==> src/rtl/char_ram_writer_arb_if.sv <==
// Client request bus and character-RAM write bus of char_ram_writer_arb.
// The slave modport is the arbiter side; the master modport is clients plus RAM.
interface char_ram_writer_arb_if #(
  parameter int AW = 12,
  parameter int DW = 8
);
  logic [2:0]    req_valid;
  logic [AW-1:0] req_addr0;
  logic [AW-1:0] req_addr1;
  logic [AW-1:0] req_addr2;
  logic [DW-1:0] req_data0;
  logic [DW-1:0] req_data1;
  logic [DW-1:0] req_data2;
  logic [2:0]    req_ready;
  logic          wr_en;
  logic [AW-1:0] wr_addr;
  logic [DW-1:0] wr_data;

  modport master (
    output req_valid, req_addr0, req_addr1, req_addr2,
           req_data0, req_data1, req_data2,
    input  req_ready, wr_en, wr_addr, wr_data
  );

  modport slave (
    input  req_valid, req_addr0, req_addr1, req_addr2,
           req_data0, req_data1, req_data2,
    output req_ready, wr_en, wr_addr, wr_data
  );
endinterface

==> src/rtl/char_ram_writer_arb.sv <==
// Write-port arbiter and full-screen fill engine for the 70x30 character RAM.
// Define ARB_ROUND_ROBIN_EN for round-robin arbitration; fixed priority otherwise.
module char_ram_writer_arb #(
  parameter int CELLS = 2100,
  parameter int AW    = 12,
  parameter int DW    = 8
) (
  input  logic          clk,
  input  logic          reset_n,
  input  logic          ce,
  input  logic          fill_start,
  input  logic [DW-1:0] fill_value,
  output logic          fill_busy,
  output logic          fill_done,
  output logic          oob,
  char_ram_writer_arb_if.slave bus
);
  localparam logic [AW-1:0] LAST_CELL = AW'(CELLS - 1);

  typedef enum logic {IDLE, FILL} state_t;
  state_t state, state_next;

  logic [AW-1:0] fill_cnt;
  logic [DW-1:0] fill_char;
  logic [2:0]    grant;
  logic          handshake;
  logic          fill_accept;
  logic [AW-1:0] sel_addr;
  logic [DW-1:0] sel_data;
  logic          wr_en_q;
  logic [AW-1:0] wr_addr_q;
  logic [DW-1:0] wr_data_q;

`ifdef ARB_ROUND_ROBIN_EN
  logic [1:0] last_grant;
  logic [1:0] rr_idx;
  logic       rr_found;
`endif

  always_ff @(posedge clk or negedge reset_n) begin
    if (!reset_n) state <= IDLE;
    else          state <= state_next;
  end

  always_comb begin
    state_next = state;
    case (state)
      IDLE:    if (fill_accept) state_next = FILL;
      FILL:    if (ce && fill_cnt == LAST_CELL) state_next = IDLE;
      default: state_next = IDLE;
    endcase
  end

  // Grant is gated by reset so req_ready reads 0 while reset is held.
  always_comb begin
    grant = 3'b000;
`ifdef ARB_ROUND_ROBIN_EN
    rr_idx   = 2'd0;
    rr_found = 1'b0;
`endif
    if (state == IDLE && ce && reset_n) begin
`ifdef ARB_ROUND_ROBIN_EN
      for (int k = 1; k <= 3; k++) begin
        rr_idx = 2'((int'(last_grant) + k) % 3);
        if (!rr_found && bus.req_valid[rr_idx]) begin
          grant[rr_idx] = 1'b1;
          rr_found      = 1'b1;
        end
      end
`else
      if      (bus.req_valid[0]) grant = 3'b001;
      else if (bus.req_valid[1]) grant = 3'b010;
      else if (bus.req_valid[2]) grant = 3'b100;
`endif
    end
    handshake   = |grant;
    fill_accept = (state == IDLE) && ce && fill_start;
    fill_busy   = (state == FILL) || fill_done;
    sel_addr    = bus.req_addr0;
    sel_data    = bus.req_data0;
    if (grant[1]) begin
      sel_addr = bus.req_addr1;
      sel_data = bus.req_data1;
    end else if (grant[2]) begin
      sel_addr = bus.req_addr2;
      sel_data = bus.req_data2;
    end
  end

  // Fill writes and client writes share one registered write stage.
  always_ff @(posedge clk or negedge reset_n) begin
    if (!reset_n) begin
      wr_en_q   <= 1'b0;
      wr_addr_q <= '0;
      wr_data_q <= '0;
      oob       <= 1'b0;
      fill_done <= 1'b0;
      fill_cnt  <= '0;
      fill_char <= '0;
    end else begin
      wr_en_q   <= 1'b0;
      oob       <= 1'b0;
      fill_done <= 1'b0;
      if (state == FILL) begin
        if (ce) begin
          wr_en_q   <= 1'b1;
          wr_addr_q <= fill_cnt;
          wr_data_q <= fill_char;
          if (fill_cnt == LAST_CELL) fill_done <= 1'b1;
          else                       fill_cnt  <= fill_cnt + 1'b1;
        end
      end else begin
        if (handshake) begin
          wr_addr_q <= sel_addr;
          wr_data_q <= sel_data;
          if (sel_addr > LAST_CELL) oob     <= 1'b1;
          else                      wr_en_q <= 1'b1;
        end
        if (fill_accept) begin
          fill_cnt  <= '0;
          fill_char <= fill_value;
        end
      end
    end
  end

`ifdef ARB_ROUND_ROBIN_EN
  always_ff @(posedge clk or negedge reset_n) begin
    if (!reset_n) begin
      last_grant <= 2'd2;
    end else if (handshake) begin
      if      (grant[0]) last_grant <= 2'd0;
      else if (grant[1]) last_grant <= 2'd1;
      else               last_grant <= 2'd2;
    end
  end
`endif

  assign bus.req_ready = grant;
  assign bus.wr_en     = wr_en_q;
  assign bus.wr_addr   = wr_addr_q;
  assign bus.wr_data   = wr_data_q;
endmodule
==> src/flat_wrapper.sv <==
// flat-port wrapper written by rule: the top's interface ports become plain ports
module char_ram_writer_arb_flat 
#(
  parameter int CELLS = 2100,
  parameter int AW    = 12,
  parameter int DW    = 8
)
  (clk, reset_n, ce, fill_start, fill_value, fill_busy, fill_done, oob, bus_req_valid, bus_req_addr0, bus_req_addr1, bus_req_addr2, bus_req_data0, bus_req_data1, bus_req_data2, bus_req_ready, bus_wr_en, bus_wr_addr, bus_wr_data);
  char_ram_writer_arb_if #(.AW(AW), .DW(DW)) bus_i ();
  input  logic clk;
  input  logic reset_n;
  input  logic ce;
  input  logic fill_start;
  input  logic [DW-1:0] fill_value;
  output logic fill_busy;
  output logic fill_done;
  output logic oob;
  input wire logic [$bits(bus_i.req_valid)-1:0] bus_req_valid;
  input wire logic [$bits(bus_i.req_addr0)-1:0] bus_req_addr0;
  input wire logic [$bits(bus_i.req_addr1)-1:0] bus_req_addr1;
  input wire logic [$bits(bus_i.req_addr2)-1:0] bus_req_addr2;
  input wire logic [$bits(bus_i.req_data0)-1:0] bus_req_data0;
  input wire logic [$bits(bus_i.req_data1)-1:0] bus_req_data1;
  input wire logic [$bits(bus_i.req_data2)-1:0] bus_req_data2;
  output wire logic [$bits(bus_i.req_ready)-1:0] bus_req_ready;
  output wire logic [$bits(bus_i.wr_en)-1:0] bus_wr_en;
  output wire logic [$bits(bus_i.wr_addr)-1:0] bus_wr_addr;
  output wire logic [$bits(bus_i.wr_data)-1:0] bus_wr_data;
  assign bus_i.req_valid = bus_req_valid;
  assign bus_i.req_addr0 = bus_req_addr0;
  assign bus_i.req_addr1 = bus_req_addr1;
  assign bus_i.req_addr2 = bus_req_addr2;
  assign bus_i.req_data0 = bus_req_data0;
  assign bus_i.req_data1 = bus_req_data1;
  assign bus_i.req_data2 = bus_req_data2;
  assign bus_req_ready = bus_i.req_ready;
  assign bus_wr_en = bus_i.wr_en;
  assign bus_wr_addr = bus_i.wr_addr;
  assign bus_wr_data = bus_i.wr_data;
  char_ram_writer_arb #(.CELLS(CELLS), .AW(AW), .DW(DW)) u_core (.clk(clk), .reset_n(reset_n), .ce(ce), .fill_start(fill_start), .fill_value(fill_value), .fill_busy(fill_busy), .fill_done(fill_done), .oob(oob), .bus(bus_i));
endmodule
==> config.mk <==
export PLATFORM = ihp-sg13g2
export DESIGN_NAME = char_ram_writer_arb_flat
export DESIGN_NICKNAME = d
export VERILOG_FILES = /design/src/rtl/char_ram_writer_arb_if.sv /design/src/rtl/char_ram_writer_arb.sv /design/src/flat_wrapper.sv
export SDC_FILE = /design/constraint.sdc
export NUM_CORES = 1
export LEC_CHECK = 0
export BUFFER_PORTS_ARGS = -buffer_cell sg13g2_buf_2
export CORE_ASPECT_RATIO = 0.6
export CORE_MARGIN = 20
export CORE_UTILIZATION = 46
export CTS_CLUSTER_DIAMETER = 200
export DETAILED_ROUTE_END_ITERATION = 10
export PLACE_DENSITY = 0.77
export SKIP_LAST_GASP = 1
export SLEW_MARGIN = 20
export SYNTH_ARGS = -nofsm -noshare
export SYNTH_HDL_FRONTEND = slang
export SYNTH_SLANG_ARGS = --single-unit
==> constraint.sdc <==
create_clock -name clk -period 1.3 [get_ports clk]
set_clock_uncertainty 0.15 [all_clocks]
set_input_delay 0.065 -clock clk [delete_from_list [all_inputs] [get_ports clk]]
set_output_delay 0.065 -clock clk [all_outputs]
set_load 0.005 [all_outputs]
==> ihp-sg13g2_excerpts/config.mk <==
# From ihp-sg13g2/config.mk (excerpt)
# The design's config.mk overrides what is set with ?=.
export DONT_USE_CELLS += \
sg13g2_lgcp_1 \
sg13g2_sighold \
sg13g2_slgcp_1 \
sg13g2_dfrbp_2
export IO_PLACER_V ?= Metal2
export IO_PLACER_H ?= Metal3
export CORE_MARGIN ?= 17.5
export PLACE_DENSITY ?= 0.65
export MIN_ROUTING_LAYER    ?= Metal2
export MAX_ROUTING_LAYER    ?= Metal5
==> ihp-sg13g2_excerpts/tech.lef <==
# From ihp-sg13g2/lef/sg13g2_tech.lef (excerpt)
LAYER Metal2
  TYPE ROUTING ;
  DIRECTION VERTICAL ;
  PITCH 0.48 ;
  WIDTH 0.20 ;
END Metal2
LAYER Metal3
  TYPE ROUTING ;
  DIRECTION HORIZONTAL ;
  PITCH 0.42 ;
  WIDTH 0.20 ;
END Metal3
LAYER Metal4
  TYPE ROUTING ;
  DIRECTION VERTICAL ;
  PITCH 0.48 ;
  WIDTH 0.20 ;
END Metal4
LAYER Metal5
  TYPE ROUTING ;
  DIRECTION HORIZONTAL ;
  PITCH 0.42 ;
  WIDTH 0.20 ;
END Metal5
# From ihp-sg13g2/lef/sg13g2_stdcell.lef (excerpt)
SITE CoreSite
  CLASS CORE ;
  SIZE 0.48 BY 3.78 ;
END CoreSite
==> ihp-sg13g2_excerpts/setRC.tcl <==
# From ihp-sg13g2/setRC.tcl (excerpt)
# Resistance in kohm and capacitance in pF, per um of wire. Final timing uses extracted values instead.
set_layer_rc -layer Metal2 -resistance 2.53519E-03 -capacitance 1.69121E-04
set_layer_rc -layer Metal3 -resistance 1.54329E-03 -capacitance 1.82832E-04
set_layer_rc -layer Metal4 -resistance 6.31424E-04 -capacitance 1.66454E-04
set_layer_rc -layer Metal5 -resistance 6.84051E-04 -capacitance 8.57431E-05
set_wire_rc -signal -resistance 2.07259E-03 -capacitance 1.73072E-04
set_wire_rc -clock -resistance 2.48603E-03 -capacitance 1.44812E-04
==> ihp-sg13g2_excerpts/cells.lib <==
/* Parts of the Liberty data used for synthesis and timing (excerpt, values as in the source). It
   holds, for a selection of cell families, the type with the most instances after synthesis of run
   1. It also covers part of the worst setup path after synthesis of run 1. Delay tables are given
   for some arcs of that path. Of an arc's conditions, only those that set its delay on the path are
   kept. Further tables are examples, with their first few index points only. Everything else is
   left out. */
/* ihp-sg13g2/lib/sg13g2_stdcell_typ_1p20V_25C.lib */
library (sg13g2_stdcell_typ_1p20V_25C) {
  delay_model : table_lookup;
  capacitive_load_unit (1,pf);
  leakage_power_unit : "1pW";
  time_unit : "1ns";
  voltage_unit : "1V";
  input_threshold_pct_fall : 50;
  input_threshold_pct_rise : 50;
  nom_temperature : 25;
  nom_voltage : 1.2;
  output_threshold_pct_fall : 50;
  output_threshold_pct_rise : 50;
  slew_lower_threshold_pct_fall : 20;
  slew_lower_threshold_pct_rise : 20;
  slew_upper_threshold_pct_fall : 80;
  slew_upper_threshold_pct_rise : 80;
  operating_conditions (sg13g2_stdcell_typ_1p20V_25C) {
    process : 1;
    temperature : 25;
    voltage : 1.2;
  }
  lu_table_template (TIMING_DELAY_7x7ds1) {
    variable_1 : input_net_transition;
    variable_2 : total_output_net_capacitance;
  }
  power_lut_template (passive_POWER_7x1ds1) {
    variable_1 : input_transition_time;
  }
  cell (sg13g2_and2_1) {
    area : 9.072;
    cell_leakage_power : 137.61;
    pin (X) {
      direction : "output";
      function : "(A*B)";
    }
    pin (A) {
      direction : "input";
      capacitance : 0.00254256;
    }
    pin (B) {
      direction : "input";
      capacitance : 0.00253612;
    }
  }
  cell (sg13g2_dfrbpq_1) {
    area : 48.9888;
    cell_leakage_power : 510.516;
    pin (Q) {
      direction : "output";
      function : "IQ";
    }
    pin (CLK) {
      direction : "input";
      capacitance : 0.00276968;
      internal_power () {
        rise_power (passive_POWER_7x1ds1) {
          index_1 ("0.0186, 0.0966");
          values ( \
            "0.0110468, 0.0106605" \
          );
        }
      }
    }
    pin (D) {
      direction : "input";
      capacitance : 0.00141962;
    }
    pin (RESET_B) {
      direction : "input";
      capacitance : 0.00508666;
    }
    ff (IQ,IQN) {
      clear : "RESET_B'";
      clocked_on : "CLK";
      next_state : "D";
    }
  }
  cell (sg13g2_mux2_1) {
    area : 18.144;
    cell_leakage_power : 246.339;
    pin (X) {
      direction : "output";
      function : "(!S*A0)+(S*A1)";
    }
    pin (A0) {
      direction : "input";
      capacitance : 0.00278055;
    }
    pin (A1) {
      direction : "input";
      capacitance : 0.00288461;
    }
    pin (S) {
      direction : "input";
      capacitance : 0.00505031;
    }
  }
  cell (sg13g2_nand2_1) {
    area : 7.2576;
    cell_leakage_power : 81.2456;
    pin (Y) {
      direction : "output";
      function : "!(A*B)";
    }
    pin (A) {
      direction : "input";
      capacitance : 0.00288593;
    }
    pin (B) {
      direction : "input";
      capacitance : 0.00297812;
    }
  }
  cell (sg13g2_nand4_1) {
    area : 10.8864;
    pin (Y) {
      direction : "output";
      function : "!(A*B*C*D)";
      timing () {
        related_pin : "C";
        timing_sense : negative_unate;
        timing_type : combinational;
        cell_rise (TIMING_DELAY_7x7ds1) {
          index_1 ("0.0186, 0.0966, 0.174, 0.3294, 0.6408, 1.263, 2.5074");
          index_2 ("0.001, 0.0234, 0.039, 0.0648, 0.108, 0.18, 0.3");
          values ( \
            "0.0334166, 0.0978735, 0.141451, 0.213195, 0.33303, 0.532658, 0.864787", \
            "0.06469, 0.141592, 0.186053, 0.257934, 0.377684, 0.577769, 0.909488", \
            "0.0828102, 0.177369, 0.226036, 0.300052, 0.420269, 0.619504, 0.951674", \
            "0.107008, 0.234149, 0.294039, 0.379005, 0.506083, 0.707777, 1.04007", \
            "0.137936, 0.317324, 0.397594, 0.507443, 0.659153, 0.87899, 1.21906", \
            "0.172154, 0.42507, 0.538469, 0.687246, 0.890213, 1.16166, 1.54586", \
            "0.203411, 0.556403, 0.721072, 0.936954, 1.21613, 1.58419, 2.07381" \
          );
        }
      }
    }
    pin (A) {
      direction : "input";
      capacitance : 0.00287103;
    }
    pin (B) {
      direction : "input";
      capacitance : 0.00301034;
    }
    pin (C) {
      direction : "input";
      capacitance : 0.00302907;
    }
    pin (D) {
      direction : "input";
      capacitance : 0.00299934;
    }
  }
  cell (sg13g2_nor2_1) {
    area : 7.2576;
    cell_leakage_power : 82.9235;
    pin (Y) {
      direction : "output";
      function : "!(A+B)";
    }
    pin (A) {
      direction : "input";
      capacitance : 0.00304068;
    }
    pin (B) {
      direction : "input";
      capacitance : 0.00291906;
    }
  }
  cell (sg13g2_or4_1) {
    area : 14.5152;
    pin (X) {
      direction : "output";
      function : "(A+B+C+D)";
      timing () {
        related_pin : "D";
        timing_sense : positive_unate;
        timing_type : combinational;
        cell_fall (TIMING_DELAY_7x7ds1) {
          index_1 ("0.0186, 0.0966, 0.174, 0.3294, 0.6408, 1.263, 2.5074");
          index_2 ("0.001, 0.0234, 0.039, 0.0648, 0.108, 0.18, 0.3");
          values ( \
            "0.140717, 0.227439, 0.269335, 0.331066, 0.429531, 0.590212, 0.856676", \
            "0.166576, 0.253652, 0.295168, 0.357419, 0.455544, 0.61642, 0.883114", \
            "0.190548, 0.278023, 0.319844, 0.382225, 0.48088, 0.641735, 0.908405", \
            "0.228767, 0.317814, 0.359922, 0.422907, 0.522306, 0.683671, 0.950641", \
            "0.28448, 0.377771, 0.420189, 0.482628, 0.582711, 0.744735, 1.0125", \
            "0.356484, 0.462667, 0.506908, 0.571073, 0.669032, 0.830473, 1.09893", \
            "0.458188, 0.582065, 0.629707, 0.696459, 0.79715, 0.960207, 1.22607" \
          );
        }
      }
    }
    pin (A) {
      direction : "input";
      capacitance : 0.00258785;
    }
    pin (B) {
      direction : "input";
      capacitance : 0.00249715;
    }
    pin (C) {
      direction : "input";
      capacitance : 0.00246439;
    }
    pin (D) {
      direction : "input";
      capacitance : 0.00238229;
    }
  }
  cell (sg13g2_xor2_1) {
    area : 14.5152;
    pin (X) {
      direction : "output";
      function : "(A^B)";
      timing () {
        related_pin : "B";
        timing_sense : positive_unate;
        timing_type : combinational;
        when : "!A";
        cell_rise (TIMING_DELAY_7x7ds1) {
          index_1 ("0.0186, 0.0966, 0.174, 0.3294, 0.6408, 1.263, 2.5074");
          index_2 ("0.001, 0.0234, 0.039, 0.0648, 0.108, 0.18, 0.3");
          values ( \
            "0.0748588, 0.203347, 0.292217, 0.440351, 0.688996, 1.10486, 1.79748", \
            "0.106176, 0.236836, 0.326459, 0.474968, 0.723575, 1.1395, 1.83238", \
            "0.127468, 0.258204, 0.347816, 0.496313, 0.745252, 1.16054, 1.85355", \
            "0.158904, 0.289961, 0.379787, 0.528071, 0.776976, 1.1926, 1.8856", \
            "0.203132, 0.33678, 0.426962, 0.574869, 0.823816, 1.23898, 1.93141", \
            "0.26273, 0.40308, 0.493507, 0.641577, 0.890709, 1.30495, 1.99694", \
            "0.338786, 0.497061, 0.586137, 0.734581, 0.983348, 1.39776, 2.08997" \
          );
        }
      }
    }
    pin (A) {
      direction : "input";
      capacitance : 0.00574527;
    }
    pin (B) {
      direction : "input";
      capacitance : 0.00513561;
    }
  }
}
# Yosys cells after proc, flatten, opt, wreduce, memory -nomap -nowiden
# Cells that the tools add are included.
# classes
add_sub_neg	1
n_lt_le_gt_ge	1
n_eq_ne	3
n_mux	31
n_bitwise	1
reduce_logical	11
# op_table
op	count
12-bit two-way mux	9
8-bit two-way mux	5
12-bit by 1-bit adder with 12-bit output (second input constant)	1
12-bit == test (second input constant)	1
12-bit > comparator (second input constant)	1
1-bit two-way mux	12
3-bit two-way mux	4
1-bit logical AND	4
2-bit != test (second input constant)	2
2-bit AND reduction	2
2-bit nonzero test	2
3-bit AND reduction	1
3-bit OR reduction	1
1-bit case mux with 2 select lines	1
1-bit logical OR	1
1-bit NOT	1
# word_totals
reg_bits	44
in_bits	75
out_inout_bits	27
word_cells	56

# Longest topological paths before layout
# Gate-level depths: netlist of run 1.
# logic_depth
ltp_word	10
depth_mapped	9
depth_no_buf	9

# Worst setup path before layout of run 1
# No wires, ideal clock.
# synth_path
path_type	register to register
from	register u_core.fill_cnt[0]
to	register u_core.fill_cnt[11]
setup_ns	0.124
t_arrival_ns	1.123
t_required_ns	1.026
path_slack_ns	-0.096
path_stages_with_launch	9
n_path_buf	1
period_less_slack_ns	1.396
cell_sequence	dfrbpq_1 > buf_8 > nand3b_1 > or4_1 > o21ai_1 > a21oi_2 > nand4_1 > xor2_1 > nor2_1
# synth_between
elab_chain_cells	4
word_cells_on_any_way	7
classes_between	1 x add/sub; 2 x eq/ne; 3 x mux; 1 x reduce/logical
# synth_rtl
element	line_no	text
from (decl)	char_ram_writer_arb.sv:23	logic [AW-1:0] fill_cnt;
from (signal assigned)	char_ram_writer_arb.sv:110	else fill_cnt <= fill_cnt + 1'b1;
12-bit by 1-bit adder with 12-bit output	char_ram_writer_arb.sv:110	
12-bit two-way mux	char_ram_writer_arb.sv:109	if (fill_cnt == LAST_CELL) fill_done <= 1'b1;
12-bit two-way mux	char_ram_writer_arb.sv:105	if (ce) begin
12-bit two-way mux	char_ram_writer_arb.sv:104	if (state == FILL) begin
# Several ways; a longest one is shown, not always the timed one. The select of a mux whose other input is x is not followed.
# A chain may end at the register's enable or synchronous reset.

# Final worst setup path of run 1
# layout_path
from	register u_core.state
to	register u_core.wr_en_q (netlist: u_core.bus.wr_en)
# layout_between
elab_chain_cells	10
word_cells_on_any_way	11
classes_between	1 x order compare; 6 x mux; 1 x bitwise; 3 x reduce/logical
# layout_rtl
element	line_no	text
from (decl)	char_ram_writer_arb.sv:21	state_t state, state_next;
from (signal assigned)	char_ram_writer_arb.sv:42	else state <= state_next;
1-bit NOT (no line)	-	
1-bit logical AND (2 in a row)	char_ram_writer_arb.sv:61	if (state == IDLE && ce && reset_n) begin
3-bit two-way mux	char_ram_writer_arb.sv:61	
12-bit two-way mux	char_ram_writer_arb.sv:84	end else if (grant[2]) begin
12-bit two-way mux	char_ram_writer_arb.sv:81	if (grant[1]) begin
12-bit > comparator	char_ram_writer_arb.sv:116	if (sel_addr > LAST_CELL) oob <= 1'b1;
1-bit two-way mux	char_ram_writer_arb.sv:116	
1-bit two-way mux	char_ram_writer_arb.sv:113	if (handshake) begin
1-bit two-way mux (*)	char_ram_writer_arb.sv:104	
to (signal assigned)	char_ram_writer_arb.sv:101	wr_en_q <= 1'b0;
to (signal assigned)	char_ram_writer_arb.sv:106	wr_en_q <= 1'b1;
to (signal assigned)	char_ram_writer_arb.sv:117	else wr_en_q <= 1'b1;
to (decl)	char_ram_writer_arb.sv:30	logic wr_en_q;
# Every way passes the cells marked *; elsewhere a longest branch is shown, timed or not.

# Use of the excerpt's cells after synthesis of run 1
# synth_cell_usage
cell_type	count	area_um2
dfrbpq_1	44	2155.5
mux2_1	32	580.6
nor2_1	25	181.4
nand2_1	24	174.2
and2_1	21	190.5
xor2_1	6	87.1
nand4_1	6	65.3
or4_1	1	14.5
types not in the excerpt (25)	123	1249.9
total	282	4699.0

# Slew, load and delay along the worst setup path after synthesis of run 1
# No wires, ideal clock.
# synth_path_start
path_type	register to register
launch_clock_arrival_ns	0.0000
# synth_path_arcs
cell_type	pins	edge_in_out	in_slew_ns	load_pF	arc_delay_ns
dfrbpq_1	CLK to Q	rise to rise	0.0000	0.0087	0.1698
buf_8	A to X	rise to rise	0.0467	0.0271	0.0798
nand3b_1	C to Y	rise to fall	0.0282	0.0056	0.0911
or4_1	D to X	fall to fall	0.0809	0.0088	0.1918
o21ai_1	A2 to Y	fall to rise	0.0607	0.0193	0.2059
a21oi_2	A2 to Y	rise to fall	0.2270	0.0252	0.1641
nand4_1	C to Y	fall to rise	0.1132	0.0052	0.0838
xor2_1	B to X	rise to rise	0.0604	0.0030	0.1032
nor2_1	B to Y	rise to fall	0.0558	0.0014	0.0333
# synth_path_end
t_arrival_ns	1.1227
t_required_ns	1.0263
path_slack_ns	-0.0964

==> impl_metrics.toml, run 1 <==
[pwr]
peakVddDrop_mv = 11.2
intPower_uw = 3400
power_leakage_uw = 0.234
seqPwrFrac_pct = 58.7
p_switching_uw = 967
p_per_area_mw_per_mm2 = 632
p_sw_share_pct = 22.1
combPwrFrac_pct = 27.5
power.share.clock_pct = 13.8

[setup_path]
critPathMaxFanout = 5
cp.arrival_ns = 1.47
crit_path_cell_trace = "buf_8, nor2b_2, nand4_1, buf_4, buf_8, a221oi_1, nor4_2, o21ai_1, nand3_1, a21oi_1"
crit_buf_inv = 3
start_kind = "flip-flop"
critPathKind = "reg2reg"
critPathMostFrequentCell = "buf_8"
cp_slowest_cell = "a221oi_1"
worst_setup_path_end_kind = "flip-flop"
cp_top_family = "compound AO/OA/AOI/OAI gates"
slowest_delay_ns = 0.26
r2r_cells = 10
cp_num_cells = 10
cp_data_required_time_ns = 1.26

[detailed_routing]
drt_pass1_iterations = 4
drc = 0
vias = 2774
routed_wl_um = 13300
drt_iter0_drc = 146
routedWlPerCell_um = 27.1
via_per_inst = 5.66
ant_nets = 0

[logic_synthesis]
syn_nets = 357
synth_ff_type = "dfrbpq_1"
yosysWarnings = 1
synthDistinctLibCells = 33
netlist_area_sq_mm = 0.00470
ys_seq_area_share_pct = 45.9
avgSynthCellArea_sq_um = 16.7
yosys_register_bits = 44
synthCells = 282

[timing]
drv_slew = 0
rsz0062_at_grt = "true"
setup_violations = 31
max_clock_freq_mhz = 663
hold_violations = 0
setup_slack_ns = -0.208
min_period_over_period_pct = 116
period_needed_ns = 1.51
drv_fanout = 0
timing.setup.tns_ns = -3.48
tightest_slew_ns = 0.300
hold_slack_ns = 0.0226
maxSlewHeadroom_pct = 88.1

[clocking]
cts_sinks = 44
cts_tree = "done"
clock_latency_ns = 0.23
path_clk_slew_ns = 0.05
cts_htree_levels = 3
clk_path_buf_depth = 2
cts_buffers = 9
clockRootBuffer = "buf_4"

[floorplan]
core_area_sq_mm = 0.00983
taps = 0
die_area_sq_mm = 0.0202
core.rowCount = 20
die_x_um = 170
num_io_pins = 102
start_util_pct = 47.8
die_h_um = 118

[layout]
fillers = 468
final_common_cell = "buf_2"
ff_latch_area_sq_mm = 0.00216
drive_gt1_share_pct = 35.7
finalNetCount = 560
final_util_pct = 70.3
final_cell_mix = "115 x buf_2, 72 x buf_1, 43 x dfrbpq_1"
n_antenna_cell = 0
finalInstanceArea_sq_mm = 0.00691
syn_to_final_growth_pct = 47.1
multi_input_area_sq_mm = 0.00247

[place]
place.gp.congestion = 0.574
io_buffers = 101
dp_hpwl_um = 10500
placed_cell_area_sq_mm = 0.00614

[grt]
grt_max_degree = 9
grt_pass1_wl_um = 19700
antenna_found_initial = 0
grt_pass1_vias = 2927
grt-ovfl-total = 0
grt_usage_pct = 8.81

[run]
maxCapViolations = 0

[run_status]
status = "complete, but fails checks"
violations = "setup timing"

[min_path]
hold_path_depth = 5
min_path_type = "in2reg"
-- what timing repair did --
| action | in CTS | in global routing |
|---|---|---|
| endpoints found under the hold margin | 9 | 0 |
| setup buffers | 19 | 12 |
| gates cloned | 0 | 0 |
| hold buffers | 9 | 0 |
| pin swaps | 11 | 21 |
| resized for setup | 30 | 18 |
| setup endpoints to repair | 36 | 40 |
-- sequential cells by signal, indices dropped and copies added, names as in the netlist --
register	flops
u_core.bus.wr_addr	12
u_core.bus.wr_data	8
u_core.bus.wr_en	1
u_core.fill_char	8
u_core.fill_cnt	12
u_core.fill_done	1
u_core.oob	1
u_core.state	1
-- cell families after synthesis --
logic type	after synthesis	synth area share [%]
xor gates and xnor gates	9	2.78
buffers and inverters	26	4.32
AOI/OAI and AO/OA	50	12.2
and+or+nand+nor	121	22.5
muxes	32	12.4
DFF	44	45.9
-- Yosys cell counts, drive strengths merged (7+ instances only) --
| cell | instances | area, sq um |
|---|---|---|
| a221oi | 12 | 174 |
| dfrbpq | 44 | 2160 |
| mux2 | 32 | 581 |
| inv | 9 | 52.6 |
| nor3 | 13 | 118 |
| nor2 | 26 | 192 |
| a21oi | 10 | 96.2 |
| nand3 | 11 | 99.8 |
| and2 | 21 | 191 |
| a21o | 10 | 127 |
| a22oi | 7 | 75.9 |
| o21ai | 11 | 99.8 |
| nand2 | 25 | 185 |
| buf | 17 | 151 |
-- worst register-to-register path, delay by kind of cell (launching register included) --
family                 cells  stage delay (ns)
AOI/OAI and AO/OA          3             0.39
buffers and inverters      3             0.27
DFF                        1             0.20
and+or+nand+nor            4             0.38
-- power groups by stage --
| stage | Clock (uW) | Combinational (uW) | Sequential (uW) |
|---|---|---|---|
| finish | 602 | 1200 | 2560 |
| floorplan | 0 | 576 | 2570 |
| CTS | 614 | 1160 | 2570 |
| global route | 665 | 1310 | 2600 |
| detailed placement | 0 | 1070 | 2590 |
| global placement | 0 | 1040 | 2570 |
-- through the flow --
stage                     setup WS (ns)  instances  total power, uW
after floorplan                 -0.0937        282             3150
after global placement           -0.127        439             3620
after detailed placement         -0.171        439             3650
after CTS                        -0.118        482             4340
after global routing             -0.276        490             4570
final                            -0.208        490             4370
-- layer usage --
layer   GRT usage, %  wire (um)  vias to the layer above
Metal5             0         24                        -
Metal4             0        278                        6
Metal3          15.0       6290                       48
Metal2          20.9       6700                     1272
Metal1             -          -                     1448
-- final timing paths --
| kind | from | to | slack (ns) |
|---|---|---|---|
| max in group asynchronous | reset_n | u_core.fill_char[7]$_DFFE_PN0P_ | 0.31 |
| hold reg to reg | u_core.bus.wr_addr[4]$_DFFE_PN0P_ | u_core.bus.wr_addr[4]$_DFFE_PN0P_ | 0.14 |
| setup reg to reg | u_core.state$_DFF_PN0_ | u_core.bus.wr_en$_DFF_PN0_ | -0.21 |
| hold / removal | fill_start | u_core.fill_cnt[0]$_DFFE_PN0P_ | 0.02 |
| min in group asynchronous | reset_n | u_core.bus.wr_addr[6]$_DFFE_PN0P_ | 0.14 |
| setup / recovery | u_core.state$_DFF_PN0_ | u_core.bus.wr_en$_DFF_PN0_ | -0.21 |
-- cell type report --
cell class	instances	share of cell area (%)
inverters	9	0.866
repair buffers	209	29.6
clock buffers	12	2.21
multi-input cells	212	35.8
clock inverters	4	0.315
flip-flops and latches	44	31.2
Note: power is estimated with default switching activity, not from simulation.
==> run 2: changes to the inputs <==
--- a/config.mk
+++ b/config.mk
@@ -12,6 +12,7 @@
 export CTS_CLUSTER_DIAMETER = 200
 export DETAILED_ROUTE_END_ITERATION = 10
 export PLACE_DENSITY = 0.77
+export REMOVE_ABC_BUFFERS = 1
 export SKIP_LAST_GASP = 1
 export SLEW_MARGIN = 20
 export SYNTH_ARGS = -nofsm -noshare
==> run 2 against run 1 <==
The flow still finishes with violations (setup timing); clock power down 3%; hold slack better by 0.0048 ns; first-iteration DRC count up 2.1%.
==> impl_metrics.toml, run 2 (same netlist as run 1, synthesis figures left out) <==
[floorplan]
die_area_sq_mm = 0.0202
core_area_sq_mm = 0.00983
num_io_pins = 102
start_util_pct = 47.8
core.rowCount = 20
die_h_um = 118
taps = 0
die_x_um = 170

[layout]
n_antenna_cell = 0
finalNetCount = 572
final_common_cell = "buf_2"
syn_to_final_growth_pct = 49.0
final_cell_mix = "117 x buf_2, 78 x buf_1, 43 x dfrbpq_1"
drive_gt1_share_pct = 35.3

[detailed_routing]
drc = 0
drt_pass1_iterations = 4
routedWlPerCell_um = 27.8
drt_iter0_drc = 149
ant_nets = 0
vias = 2877
via_per_inst = 5.77
routed_wl_um = 13900

[pwr]
p_per_area_mw_per_mm2 = 627
peakVddDrop_mv = 10.3
power_leakage_uw = 0.233

[setup_path]
regToRegStartpoint = "u_core.state$_DFF_PN0_"
worst_setup_path_end_kind = "flip-flop"
critPathKind = "reg2reg"
cp.arrival_ns = 1.46
start_kind = "flip-flop"
worstReg2RegEnd = "u_core.bus.wr_en$_DFF_PN0_"
startpoint = "u_core.state$_DFF_PN0_"
r2r_slack_ns = -0.20
cp-endpoint = "u_core.bus.wr_en$_DFF_PN0_"
critPathMaxFanout = 5
r2r_cells = 10
cp_data_required_time_ns = 1.26

[timing]
rsz0062_at_grt = "true"
timing.setup.tns_ns = -4.05
min_period_over_period_pct = 115
setup_violations = 35
tightest_slew_ns = 0.232
hold_violations = 0
setup_slack_ns = -0.201
drv_slew = 0
period_needed_ns = 1.50
maxSlewHeadroom_pct = 90.8
max_clock_freq_mhz = 666
drv_fanout = 0

[run_status]
violations = "setup timing"
status = "complete, but fails checks"

[clocking]
cts_sinks = 44
cts_buffers = 9
path_clk_slew_ns = 0.05
clk_path_buf_depth = 2
cts_htree_levels = 3
cts_tree = "done"
clockRootBuffer = "buf_4"
clock_latency_ns = 0.24

[grt]
grt_max_degree = 9
grt-ovfl-total = 0
grt_usage_pct = 9.14
grt_pass1_vias = 3029
antenna_found_initial = 0
grt_pass1_wl_um = 20200

[place]
io_buffers = 101
place_ws_ns = -0.194
dp_hpwl_um = 10700
place.gp.congestion = 0.596

[run]
maxCapViolations = 0

[min_path]
min_path_type = "in2reg"
hold_path.startpoint = "ce"
-- run 2: cell count changes in the layout (fill, tap and decap cells not counted), sizes merged --
| cell | change |
|---|---|
| buf | +7 |
| dlygate4sd3 | +2 |
-- run 2: timing repair --
item                       4_1_cts  5_1_grt
hold endpoints to repair        11        0
setup buffers                   26       11
setup endpoints to repair       36       36
hold buffers                    11        0
resized for setup               33       31
pin swaps                       33       25
-- run 2: area by class of cell --
cell class | count | area (sq um)
Multi-Input combinational cell | 212 | 2470
Timing Repair Buffer | 221 | 2160
Clock inverter | 4 | 21.8
Fill cell | 463 | 2830
Sequential cell | 44 | 2160
Clock buffer | 9 | 131
Inverter | 9 | 56.2
-- run 2: per-layer routing --
metal / up-vias / global-route usage, % / routed length, um
Metal1: 1466 / - / -
Metal2: 1343 / 19.9 / 6660
Metal3: 65 / 16.8 / 6860
Metal4: 3 / 0.138 / 336
Metal5: - / 0 / 6
-- run 2: stage by stage --
step	utilization [%]	cell area (sq um)	hold slack, ns	power, uW	instances
floorplan	-	4550	0.0120	3110	265
global placement	62.8	6170	0.103	3620	449
detailed placement	62.8	6170	0.104	3660	449
CTS	68.8	6770	0.00946	4330	492
global route	71.2	7000	0.0210	4570	499
finish	71.2	7000	0.0274	4390	499
-- run 2: worst min-delay path by stage --
| stage | slack [ns] | depth (start not counted) | end |
|---|---|---|---|
| after floorplan | 0.01 | 0 | u_core.bus.wr_addr[0]$_DFFE_PN0P_ |
| after global placement | 0.10 | 2 | u_core.fill_char[0]$_DFFE_PN0P_ |
| after detailed placement | 0.10 | 2 | u_core.fill_char[6]$_DFFE_PN0P_ |
| after CTS | 0.009 | 4 | u_core.fill_done$_DFF_PN0_ |
| after global routing | 0.02 | 5 | u_core.bus.wr_data[7]$_DFFE_PN0P_ |
| final | 0.03 | 4 | u_core.fill_done$_DFF_PN0_ |
-- run 2: worst max-delay path: stages (launching register included) --
cell and delay, ns:
dfrbpq_2 0.20, buf_8 0.07, nor2b_2 0.06, nand4_1 0.09
buf_2 0.13, buf_2 0.09, a221oi_1 0.19, nor4_2 0.09
o21ai_1 0.06, nand3_1 0.13, a21oi_1 0.10
-- run 2: power breakdown --
group	internal, uW	total [uW]	switching [uW]
Combinational	722	1240	518
Sequential	2420	2570	149
Clock	264	585	321
==> run 3: changes to the inputs <==
--- a/config.mk
+++ b/config.mk
@@ -13,6 +13,7 @@
 export DETAILED_ROUTE_END_ITERATION = 10
 export PLACE_DENSITY = 0.77
 export REMOVE_ABC_BUFFERS = 1
+export SETUP_SLACK_MARGIN = 0.2
 export SKIP_LAST_GASP = 1
 export SLEW_MARGIN = 20
 export SYNTH_ARGS = -nofsm -noshare
==> run 3 against run 2 <==
The run still ends with setup timing unresolved; global-route usage up 0.22 points; wire length increased by 1.0%; combinational power is 6% higher; first-iteration DRC count shrank 5.4%; non-clock buffer count increased by 9; largest power group unchanged.
==> impl_metrics.toml, run 3 (same netlist as run 1, synthesis figures left out) <==
[timing]
drv_slew = 0
drv_fanout = 0
rsz0062_at_grt = "true"
period_needed_ns = 1.50
min_period_over_period_pct = 115
setup_violations = 36
hold_violations = 0
timing.setup.tns_ns = -4.48
setup_slack_ns = -0.200
max_clock_freq_mhz = 667
maxSlewHeadroom_pct = 90.9
tightest_slew_ns = 0.229
hold_slack_ns = 0.0500

[pwr]
p_per_area_mw_per_mm2 = 620
power.share.clock_pct = 13.0
p_sw_share_pct = 22.4
power_leakage_uw = 0.228
seqPwrFrac_pct = 57.5
p_total_uw = 4460
p_switching_uw = 1000
combPwrFrac_pct = 29.5
intPower_uw = 3460
peakVddDrop_mv = 10.5

[setup_path]
cp_data_required_time_ns = 1.26
r2r_cells = 11
start_kind = "flip-flop"
regToRegStartpoint = "u_core.state$_DFF_PN0_"
worst_setup_path_end_kind = "flip-flop"
r2r_slack_ns = -0.20
cp.arrival_ns = 1.46
critPathKind = "reg2reg"
critPathMaxFanout = 6
worstReg2RegEnd = "u_core.fill_cnt[7]$_DFFE_PN0P_"

[floorplan]
core_area_sq_mm = 0.00983
core.rowCount = 20
start_util_pct = 47.8
die_area_sq_mm = 0.0202
die_h_um = 118
num_io_pins = 102
taps = 0
die_x_um = 170

[detailed_routing]
routed_wl_um = 14000
drt_iter0_drc = 141
via_per_inst = 5.76
drc = 0
wl_metal4_um = 362
metal2_length_um = 6760
vias = 2925
drt_pass1_iterations = 4
ant_nets = 0
routed-wl-metal3_um = 6840
routedWlPerCell_um = 27.6
top_layer = "Metal5"

[layout]
ff_latch_area_sq_mm = 0.00216
drive_gt1_share_pct = 35.8
fillers = 433
syn_to_final_growth_pct = 53.1
n_antenna_cell = 0
final_cell_mix = "119 x buf_2, 82 x buf_1, 43 x dfrbpq_1"
final_common_cell = "buf_2"
finalNetCount = 581
final_cells = 508
multi_input_area_sq_mm = 0.00248

[clocking]
cts_sinks = 44
cts_htree_levels = 3
clock_latency_ns = 0.23
clk_path_buf_depth = 2
cts_buffers = 9
clockRootBuffer = "buf_4"
cts_tree = "done"
path_clk_slew_ns = 0.05

[run_status]
violations = "setup timing"
status = "complete, but fails checks"

[place]
io_buffers = 101
post-place-cells = 449
dp_hpwl_um = 10700
place.gp.congestion = 0.596

[grt]
grt_max_degree = 9
grt_pass1_vias = 3039
grt_usage_pct = 9.36
antenna_found_initial = 0
grt-ovfl-total = 0
grt_pass1_wl_um = 20800

[min_path]
hold_path_depth = 4
hold_path.startpoint = "bus_req_addr1[11]"
min_to = "u_core.bus.wr_en$_DFF_PN0_"
min_path_type = "in2reg"

[run]
maxCapViolations = 0
==> run 3: changes by cell type in the layout (fill, tap and decap cells not counted), sizes merged <==
cell	change
dlygate4sd3	+1
buf	+8
==> run 3: layer usage <==
| layer | up-vias | global-route usage [%] |
|---|---|---|
| Metal5 | - | 0 |
| Metal4 | 3 | 0 |
| Metal2 | 1358 | 20.9 |
| Metal3 | 81 | 16.9 |
| Metal1 | 1483 | - |
==> run 3: what timing repair did <==
item,in CTS,in global routing
gates resized for setup,59,18
hold buffers,12,0
pin swaps,30,22
endpoints found under the hold margin,12,0
setup buffers,27,7
endpoints found under the setup margin,48,48
==> run 3: power by group through the flow <==
stage / logic (uW) / clock network (uW) / registers [uW]
after detailed placement: 1080 / 0 / 2580
after global placement: 1040 / 0 / 2580
after CTS: 1250 / 594 / 2560
after global routing: 1410 / 639 / 2590
final: 1320 / 580 / 2570
after floorplan: 510 / 0 / 2600
==> run 3: critical path, stage by stage, from the launching register on <==
cell and delay (ns):
dfrbpq_2 0.20, buf_1 0.07, buf_2 0.07, buf_2 0.08, buf_8 0.08, and2_2 0.11
o21ai_1 0.09, a21oi_2 0.16, buf_1 0.11, nand3_1 0.08, xor2_1 0.12, nor2_1 0.05
==> run 3: worst max path at each step <==
stage / startpoint / endpoint / slack [ns]
2_1_floorplan: u_core.state$_DFF_PN0_ / u_core.bus.wr_addr[11]$_DFFE_PN0P_ / -0.90
3_3_place_gp: u_core.state$_DFF_PN0_ / u_core.oob$_DFF_PN0_ / -0.09
3_5_place_dp: u_core.state$_DFF_PN0_ / u_core.oob$_DFF_PN0_ / -0.19
4_1_cts: u_core.state$_DFF_PN0_ / u_core.bus.wr_en$_DFF_PN0_ / -0.13
5_1_grt: u_core.state$_DFF_PN0_ / u_core.fill_cnt[7]$_DFFE_PN0P_ / -0.27
6_report: u_core.state$_DFF_PN0_ / u_core.fill_cnt[7]$_DFFE_PN0P_ / -0.20
==> run 3: area by class of cell <==
type	instances	area share, %
clock buffers	9	1.82
repair buffers	230	32.5
clock inverters	4	0.303
inverters	9	0.832
flip-flops and latches	44	30.0
multi-input cells	212	34.5
==> run 3: through the flow <==
stage	utilization [%]	area, sq um	setup WS (ns)
4_1_cts	71.3	7020	-0.127
3_3_place_gp	62.8	6170	-0.0919
3_5_place_dp	62.8	6170	-0.194
6_report	73.1	7190	-0.200
2_1_floorplan	-	4550	-0.896
5_1_grt	73.1	7190	-0.266
